**src/rtl/switch_nport.sv**
```systemverilog
// N-port address switch: routes (addr, data) into one of NPORTS per-channel FIFOs
// chosen by the top address bits, with backpressure or drop-on-full input behaviour.
module switch_nport #(
  parameter int ADDR_W       = 8,
  parameter int DATA_W       = 16,
  parameter int NPORTS       = 4,
  parameter int DEPTH        = 4,
  parameter int DROP_ON_FULL = 0
) (
  input  logic                     clk,
  input  logic                     rstn,
  input  logic                     vld,
  output logic                     in_rdy,
  input  logic [ADDR_W-1:0]        addr,
  input  logic [DATA_W-1:0]        data,
  output logic [NPORTS-1:0]        out_vld,
  input  logic [NPORTS-1:0]        out_rdy,
  output logic [NPORTS*ADDR_W-1:0] out_addr,
  output logic [NPORTS*DATA_W-1:0] out_data,
  output logic [15:0]              drop_cnt
);

  localparam int  SEL_W   = $clog2(NPORTS);
  localparam int  IDX_W   = $clog2(DEPTH);
  localparam int  PTR_W   = IDX_W + 1;
  localparam int  ENTRY_W = ADDR_W + DATA_W;
  localparam bit  DROP    = (DROP_ON_FULL != 0);

  logic [SEL_W-1:0]  sel;
  logic [NPORTS-1:0] full;
  logic [NPORTS-1:0] empty;
  logic              wr_en;
  logic              drop;

  assign sel    = addr[ADDR_W-1 -: SEL_W];
  assign in_rdy = DROP ? 1'b1 : !full[sel];
  assign wr_en  = vld && !full[sel];
  assign drop   = DROP && vld && full[sel];

  // Saturating discard counter; only ever moves in drop-on-full mode.
  always_ff @(posedge clk or negedge rstn) begin
    if (!rstn) begin
      drop_cnt <= '0;
    end else if (drop && drop_cnt != 16'hFFFF) begin
      drop_cnt <= drop_cnt + 16'd1;
    end
  end

  for (genvar i = 0; i < NPORTS; i++) begin : g_ch
    logic [ENTRY_W-1:0] mem [DEPTH];
    logic [PTR_W-1:0]   wr_ptr;
    logic [PTR_W-1:0]   rd_ptr;
    logic               push;
    logic               pop;
    logic [ENTRY_W-1:0] head;

    assign push     = wr_en && (sel == SEL_W'(i));
    assign pop      = out_vld[i] && out_rdy[i];
    assign empty[i] = (wr_ptr == rd_ptr);
    // Full when the index bits match but the wrap bits differ.
    assign full[i]  = (wr_ptr == (rd_ptr ^ {1'b1, {(PTR_W-1){1'b0}}}));

    always_ff @(posedge clk or negedge rstn) begin
      if (!rstn) begin
        wr_ptr <= '0;
        rd_ptr <= '0;
        for (int k = 0; k < DEPTH; k++) begin
          mem[k] <= '0;
        end
      end else begin
        if (push) begin
          mem[wr_ptr[IDX_W-1:0]] <= {addr, data};
          wr_ptr                 <= wr_ptr + PTR_W'(1);
        end
        if (pop) begin
          rd_ptr <= rd_ptr + PTR_W'(1);
        end
      end
    end

    assign head                         = mem[rd_ptr[IDX_W-1:0]];
    assign out_vld[i]                   = !empty[i];
    assign out_addr[i*ADDR_W +: ADDR_W] = head[ENTRY_W-1 -: ADDR_W];
    assign out_data[i*DATA_W +: DATA_W] = head[DATA_W-1:0];
  end

endmodule

```
**config.mk**
```make
export PLATFORM = ihp-sg13g2
export DESIGN_NAME = switch_nport
export DESIGN_NICKNAME = d
export VERILOG_FILES = /design/src/rtl/switch_nport.sv
export SDC_FILE = /design/constraint.sdc
export NUM_CORES = 1
export LEC_CHECK = 0
export BUFFER_PORTS_ARGS = -buffer_cell sg13g2_buf_4
export CORE_ASPECT_RATIO = 1.2
export CORE_MARGIN = 20
export CORE_UTILIZATION = 30
export CTS_BUF_LIST = sg13g2_buf_8
export DETAILED_ROUTE_END_ITERATION = 6
export GPL_ROUTABILITY_DRIVEN = 0
export HOLD_SLACK_MARGIN = 0.05
export SLEW_MARGIN = 30
export SYNTH_ARGS = -nofsm -noshare
export SYNTH_HDL_FRONTEND = slang
export SYNTH_SLANG_ARGS = --single-unit
export TNS_END_PERCENT = 10
```
**constraint.sdc**
```tcl
create_clock -name clk -period 2.05 [get_ports clk]
set_input_delay 0.1025 -clock clk [delete_from_list [all_inputs] [get_ports clk]]
set_output_delay 0.1025 -clock clk [all_outputs]
set_load 0.1 [all_outputs]
```
---- After elaboration in Yosys (flattened, before gate mapping) ----
Index checks and enable logic that the tools add are counted.
word-level totals
  logic and storage cells ................. 113
  output and inout port bits .............. 117
  register bits ........................... 408
cells by class
  magnitude comparators ................... 13
  bitwise logic cells ..................... 12
  equal/unequal tests ..................... 11
  add/subtract/negate cells ............... 8
  reduce and logical (&&, ||, !) cells .... 19
  muxes and demuxes ....................... 26
operator list
  operator                                                  count
  bitwise mux 96 bit                                        4
  2-to-1 mux 24 bit                                         12
  binary-select mux 24 bit (select 2 bit)                   4
  demux 24 bit (select 2 bit)                               4
  adder 3 x 1 -> 3 bit, second input constant               8
  == test 3 bit                                             8
  greater-or-equal comparator 3 bit, second input constant  8
  NOT 2 -> 3 bit                                            8
  logical AND 1 bit                                         13
  < comparator 3 x 1 -> 1 bit, second input constant        4
  logical NOT 1 bit                                         5
  == test 2 bit, second input constant                      2
  NOT 1 bit                                                 4
  < comparator 2 x 3 -> 1 bit, second input constant        1
  binary-select mux 1 bit (select 2 bit)                    1
  == test 2 x 1 -> 1 bit, second input constant             1
  logical NOT 2 bit                                         1
  2-to-1 mux 1 bit                                          1

---- Depth between registers and ports, before layout ----
Gate-level depths: netlist of run 1.
  depth after elaboration ................. 7
  gate-level depth with buffers ........... 8
  gate-level depth less buffers ........... 4

---- Worst setup path before layout of run 1 ----
Ideal clock, no wire load.
  kind .................................... reg2out
  start point ............................. reg g_ch[0].rd_ptr[0]
  end point ............................... out in_rdy
  arrival time ............................ 1,311 ps
  path buffers ............................ 2
  cell stages (with the launch flop) ...... 7
  setup slack ............................. 636 ps
  cell sequence ........................... dfrbpq_1 -> buf_8 -> xnor2_1 -> nand3_1 -> buf_2 -> o21ai_1 -> o21ai_1
on the way
  longest elaborated chain between the ends .. 4
ends and longest elaborated chain
  element                                 RTL line  RTL
  start: declaration                      52        logic [PTR_W-1:0] rd_ptr;
  start signal: assignment                76        rd_ptr <= rd_ptr + PTR_W'(1);
  == test 3 bit                           61        assign full[i] = (wr_ptr == (rd_ptr ^ {1'b1, {(PTR_W-1){1'b0}}}));
  binary-select mux 1 bit (select 2 bit)  36        assign in_rdy = DROP ? 1'b1 : !full[sel];
  2-to-1 mux 1 bit (implied by the code)  36
  logical NOT 1 bit                       36
  end: declaration                        13        output logic in_rdy,
Every way passes these cells. The select of a mux whose other input is x is not followed.

---- Worst setup path after layout of run 1 ----
  start point ............................. reg g_ch[0].rd_ptr[0]
  end point ............................... out out_data[15]
on the way
  longest elaborated chain between the ends .. 4
ends and longest elaborated chain
  element                                                RTL line  RTL
  NOT 2 -> 3 bit (implied by the code)                   81        assign head = mem[rd_ptr[IDX_W-1:0]];
  binary-select mux 24 bit (select 2 bit)                81
  2-to-1 mux 24 bit (implied by the code) (2 in series)  81
  end: declaration                                       19        output logic [NPORTS*DATA_W-1:0] out_data,
Every way passes these cells. The select of a mux whose other input is x is not followed.

==> run_results.csv, run 1 <==
group,metric,value,unit
status,status,"finished, final reports clean",
clocking,clk_pin_slew,30,ps
sta,hold_viol_final,0,
sta,grt_setup_unrepaired,"false",
yosys,yosys_most_used_dff,"dfrbpq_1",
drt,wirelength,60900,um
clocking,htree_levels,3,
yosys,netlist.area_leader.share,59.3,%
placed_design,dp_hpwl,47100,um
sta,fin_crit_sh,84.6,%
drt,antenna_left,0,
global_route,grt_pass1_wl,91200,um
critical_path,r2r_slack,390,ps
yosys,syn_inst,1140,
floorplanning,start_util,30.4,%
critical_path,r2r_end,"g_ch[2].mem[58]$_DFFE_PN0P_",
global_route,grt_util_all_layers,5.60,%
drt,drtIter0Drc,321,
sta,relSlewSlack,78.8,%
critical_path,reg2regPathDepth,5,
power,power_density,984,mW/mm^2
drt,drt-wirelength-per-cell,42.3,um
worst_hold_path,min_to,"g_ch[1].wr_ptr[0]$_DFFE_PN0P_",
sta,final_max_slew_viol_count,0,
clocking,cts_tree,"done",
power,power.leakage,4880,nW
finish,final_area,0.0372,mm^2
worst_hold_path,hold_class,"in2reg",
worst_hold_path,hp-start,"addr[7]",
sta,worst_pin_slew,530,ps
floorplanning,rows,96,
yosys,ys_ff_latch,408,
clocking,cts_buffers,60,
drt,vias,9931,
critical_path,cp_data_arrival_time,1630,ps
global_route,grt_max_degree,9,
yosys,synth_most_common_cell,"dfrbpq_1",
power,vdd_drop_max,0.0128,V
yosys,syn_area_per_cell,29.5,um^2
floorplanning,chipHeight,407,um
yosys,ys_warn_count,1,
placed_design,port_buffers,131,
critical_path,rr_startpoint,"g_ch[2].rd_ptr[1]$_DFFE_PN0P_",
clocking,clkLatencyLatePin,310,ps
sta,drv_fanout,0,
worst_hold_path,whs_path_depth,4,
sta,fin_tns_setup,0,ps
finish,instances_no_fill,1438,
floorplanning,io_pins,148,
critical_path,critPathLaunchType,"flop",
drt,drt-pass1-iter-count,4,
finish,antennaDiodeCount,0,
clocking,cts.sinks,408,
critical_path,worstSetupEndpointType,"output port",
floorplanning,design.die.area,0.141,mm^2
yosys,syn_area,0.0337,mm^2
sta,period_needed,1730,ps
global_route,grt_remaining_overflow,0,
finish,nFillCells,6737,
drt,viasPerCell,6.91,
global_route,grt_pass1_vias,11600,
clocking,cts_buffer_depth,3,
floorplanning,nWellTaps,0,
yosys,synth_area_leaders,"dfrbpq_1 59%, mux2_1 19%, mux4_1 11%",
global_route,grt_antenna_before_repair,0,
finish,fin_nets,1466,
finish,drive_above_1_share,15.8,%
critical_path,path_max_fanout,7,
yosys,seq_area_frac_synth,59.3,%
floorplanning,die_w,346,um
placed_design,placed_cells,1348,
placed_design,dpl_cell_area,0.0352,mm^2
yosys,synth_common_cells,"408 x dfrbpq_1, 352 x mux2_1, 96 x mux4_1, 76 x buf_1, 38 x buf_8",
floorplanning,core_area,0.111,mm^2
sta,fin_skew,5.67,ps
sta,finalSetupViolCount,0,
drt,wl_metal2,30500,um
yosys,yosysTopAreaCell,"dfrbpq_1",
critical_path,path_class,"reg2out",
drt,wl_metal3,30300,um
critical_path,crit_required,1950,ps
sta,max_freq,576,MHz
drt,wl_metal4,79,um
job,max_cap_violations,0,
yosys,synthDistinctLibCells,29,
drt,drc,0,
finish,area_growth,10.4,%
clocking,root_buffer,"buf_8",
-- cell families (layout without fill, tap and decap cells) --
kind of cell,after synthesis,in the layout,share of synthesized area (%)
flops,408,408,59.3
buf+inv,154,437,6.47
other cells,1,16,0.0215
xor+xnor,37,37,1.59
simple gates,90,90,2.69
compound gates,2,2,0.0539
mux,448,448,29.8
-- where the power goes --
group | switching (mW) | total, mW | internal, mW
combinational | 9.04 | 15.1 | 6.06
sequential | 1.38 | 17.2 | 15.8
clock | 1.94 | 4.27 | 2.33
total | 12.4 | 36.6 | 24.2
-- placed cells by master, fill, tap and decap left out, drive strengths merged, types with 3 or more instances in the layout --
master and n:
nand3 16, xor2 5, inv 4, tielo 16
nand2 8, dfrbpq 408, buf 408, and2 14
nand3b 8, or2 6, nand4 11, xnor2 32
mux2 352, mux4 96, dlygate4sd3 25, and3 3
nand2b 11, nor2b 4
-- worst max-delay path, stage by stage (launching register included) --
cell and delay [ps]:
dfrbpq_1 210, buf_1 200, buf_1 370, mux4_1 370, buf_4 170
-- what timing repair did --
| action | 4_1_cts | 5_1_grt |
|---|---|---|
| setup buffers | 0 | 0 |
| resized for setup | 0 | 1 |
| hold buffers | 25 | 0 |
| hold endpoints to repair | 67 | 0 |
| setup endpoints to repair | 0 | 1 |
-- worst max-delay path by stage --
| stage | startpoint | to | slack (ps) | depth (start not counted) |
|---|---|---|---|---|
| after global placement | g_ch[2].rd_ptr[1]$_DFFE_PN0P_ | g_ch[2].mem[60]$_DFFE_PN0P_ | 410 | 5 |
| after global routing | g_ch[2].rd_ptr[1]$_DFFE_PN0P_ | out_data[44] | 140 | 4 |
| final | g_ch[0].rd_ptr[0]$_DFFE_PN0P_ | out_data[15] | 320 | 4 |
| after floorplan | g_ch[0].rd_ptr[0]$_DFFE_PN0P_ | in_rdy | 640 | 6 |
| after detailed placement | g_ch[2].rd_ptr[1]$_DFFE_PN0P_ | g_ch[2].mem[58]$_DFFE_PN0P_ | 380 | 5 |
| after CTS | g_ch[3].rd_ptr[0]$_DFFE_PN0P_ | out_data[53] | 60 | 4 |
-- metrics by stage --
stage / hold slack (ps) / worst slack (ps) / power (mW) / utilization, %
floorplan: 200 / 636 / 28.8 / -
global placement: 263 / 406 / 32.5 / 31.8
detailed placement: 266 / 378 / 32.7 / 31.8
CTS: 82.8 / 59.0 / 37.1 / 33.6
global route: 86.3 / 140 / 38.1 / 33.6
finish: 128 / 315 / 36.6 / 33.6
-- flip-flops by register name, summed over array words and instances, names as in the netlist --
register / flops
g_ch.mem: 384
g_ch.rd_ptr: 12
g_ch.wr_ptr: 12
-- area by class of cell --
type,count,area (um^2),area share [%]
repair buffers,368,4020,10.8
tie cells,16,116,0.312
inverters,4,21.8,0.0585
flip-flops and latches,408,20000,53.7
multi-input cells,577,11500,30.9
clock buffers,65,1530,4.12
-- routing by layer --
layer   part of all wire (%)  track usage (%)
Metal5                0.0016                0
Metal4                  0.13                0
Metal3                    50             9.94
Metal2                    50             12.7
Power figures use the tool's default switching activity.
==> run 2: changes to the inputs <==
- clock period: 2.05 -> 1.4 ns (I/O delays scaled with it)
==> run 2 against run 1 <==
  * Clock skew rose by 2.5 ps
  * Core utilization rose by 1.3 points
  * Count of clock-buffer cells in the layout did not move
  * Clock power rose by 48%
  * Largest cell class unchanged
==> run_results.csv, run 2 (synthesized netlist as in run 1, its figures left out) <==
group,metric,value,unit
placed_design,dp_hpwl,47600,um
clocking,root_buffer,"buf_8",
finish,reg_top3,"g_ch.mem x384, g_ch.rd_ptr x12, g_ch.wr_ptr x12",
floorplanning,nWellTaps,0,
floorplanning,die_w,346,um
placed_design,port_buffers,131,
finish,fin_util,34.9,%
drt,vias,10300,
critical_path,path_max_fanout,4,
sta,fin_ws,20.3,ps
clocking,htree_levels,3,
critical_path,cp_slowest_stage_delay,210,ps
clocking,cts.sinks,408,
floorplanning,io_pins,148,
floorplanning,start_util,30.4,%
worst_hold_path,hold_class,"in2reg",
drt,antenna_left,0,
sta,worst_pin_slew,251,ps
sta,max_freq,725,MHz
status,status,"finished, final reports clean",
floorplanning,chipHeight,407,um
floorplanning,design.die.area,0.141,mm^2
global_route,grt_pass1_wl,93900,um
critical_path,cp_common_cell,"o21ai_1",
clocking,cts_buffers,61,
power,power.leakage,4830,nW
finish,layout_common_cells,"398 x dfrbpq_1, 352 x mux2_1, 157 x buf_1",
power,vdd_drop_max,0.0161,V
sta,final_max_slew_viol_count,0,
finish,area_growth,14.8,%
sta,grt_setup_unrepaired,"true",
sta,finalSetupViolCount,0,
critical_path,worstSetupEndpointType,"output port",
finish,largest_reg_flops,384,
power,p_total,55.1,mW
finish,largest-register,"g_ch.mem",
critical_path,cp_cell_sequence,"xnor2_1 -> nand3_1 -> buf_2 -> o21ai_1 -> o21ai_1 -> buf_8",
critical_path,critPathLaunchType,"flop",
finish,nFillCells,6655,
power,p_clk_share,11.5,%
power,switching_share,33.5,%
drt,drc,0,
finish,antennaDiodeCount,0,
sta,relSlewSlack,90.0,%
finish,instances_no_fill,1493,
finish,mostFrequentLayoutCell,"dfrbpq_1",
critical_path,critical-path-top-delay-family,"buffers and inverters",
drt,wirelength,63400,um
power,p_comb_share,43.0,%
drt,drtIter0Drc,404,
clocking,cts_tree,"done",
floorplanning,rows,96,
global_route,grt_antenna_before_repair,1,
finish,regArea,0.0200,mm^2
sta,period_needed,1380,ps
critical_path,path_class,"reg2out",
sta,drv_fanout,0,
critical_path,cp_data_arrival_time,1310,ps
power,pwr-share-seq,45.5,%
critical_path,critPathSlowestCell,"dfrbpq_2",
global_route,grt_remaining_overflow,0,
job,max_cap_violations,0,
global_route,grt_max_degree,9,
critical_path,crit_buf_inv,2,
power,power_density,1420,mW/mm^2
power,p_int,36.6,mW
placed_design,placed_cells,1375,
finish,multi_input_comb_area,0.0115,mm^2
critical_path,crit_required,1330,ps
drt,drt-pass1-iter-count,4,
drt,viasPerCell,6.88,
finish,drive_above_1_share,21.4,%
clocking,cts_buffer_depth,3,
sta,fin_skew,8.18,ps
clocking,clkLatencyLatePin,330,ps
drt,drt-wirelength-per-cell,42.5,um
finish,fin_nets,1519,
global_route,grt_util_all_layers,5.83,%
global_route,grt_pass1_vias,11700,
sta,fin_crit_sh,98.6,%
clocking,clk_pin_slew,40,ps
sta,hold_viol_final,0,
placed_design,place_ws,69.7,ps
floorplanning,core_area,0.111,mm^2
power,p_switching,18.5,mW
## run 2: stage by stage
stage	TNS, ps	hold slack (ps)	cell area, um^2
after floorplan	0	167	33800
after CTS	-78.4	60.4	38200
after detailed placement	0	265	35900
after global placement	0	263	35800
final	0	87.2	38700
after global routing	-1150	69.0	38700
## run 2: cell type report
| class | instances | share of cell area [%] |
|---|---|---|
| timing repair buffer | 420 | 14.1 |
| sequential | 408 | 51.7 |
| clock inverter | 3 | 0.0657 |
| tie | 16 | 0.300 |
| multi-input combinational | 577 | 29.8 |
| inverter | 4 | 0.0563 |
| clock buffer | 65 | 3.96 |
## run 2: worst paths after layout
kind                                               start                            end  slack [ps]  depth (start not counted)
min reg2reg                  g_ch[1].mem[47]$_DFFE_PN0P_    g_ch[1].mem[47]$_DFFE_PN0P_         270                          1
max in group asynchronous                           rstn    g_ch[2].mem[11]$_DFFE_PN0P_         280                          6
min in group asynchronous                           rstn  g_ch[0].wr_ptr[1]$_DFFE_PN0P_         390                          2
max                        g_ch[0].wr_ptr[0]$_DFFE_PN0P_                         in_rdy          20                          6
max reg2reg                g_ch[1].rd_ptr[2]$_DFFE_PN0P_    g_ch[1].mem[69]$_DFFE_PN0P_          60                          7
min                                                  vld  g_ch[2].wr_ptr[0]$_DFFE_PN0P_          90                          5
## run 2: worst register-to-register path: cells and delay by family (launching register included)
family	cells	stage delay, ps
buffers and inverters	3	400
AND/OR/NAND/NOR	2	300
flip-flops	1	200
multiplexers	1	180
XOR/XNOR	1	150
## run 2: repair_timing
action	in CTS	in global routing
endpoints found under the setup margin	89	242
endpoints found under the hold margin	141	0
setup buffers	11	16
pin swaps	10	11
hold buffers	25	0
gates resized for setup	66	42
gates cloned	0	0
## run 2: power groups by stage
stage | clock (mW) | sequential, mW | combinational (mW)
floorplan | 0 | 24.5 | 17.7
global placement | 0 | 25.0 | 22.7
detailed placement | 0 | 25.2 | 22.8
CTS | 6.43 | 25.1 | 23.5
global route | 6.84 | 25.4 | 24.9
finish | 6.34 | 25.0 | 23.7
## run 2: routing by layer
metal / vias to the layer above / routed length (um) / GRT usage [%]
Metal1: 5234 / - / -
Metal2: 4991 / 31700 / 13.4
Metal3: 48 / 31400 / 10.3
Metal4: 4 / 362 / 0
Metal5: - / 25 / 0
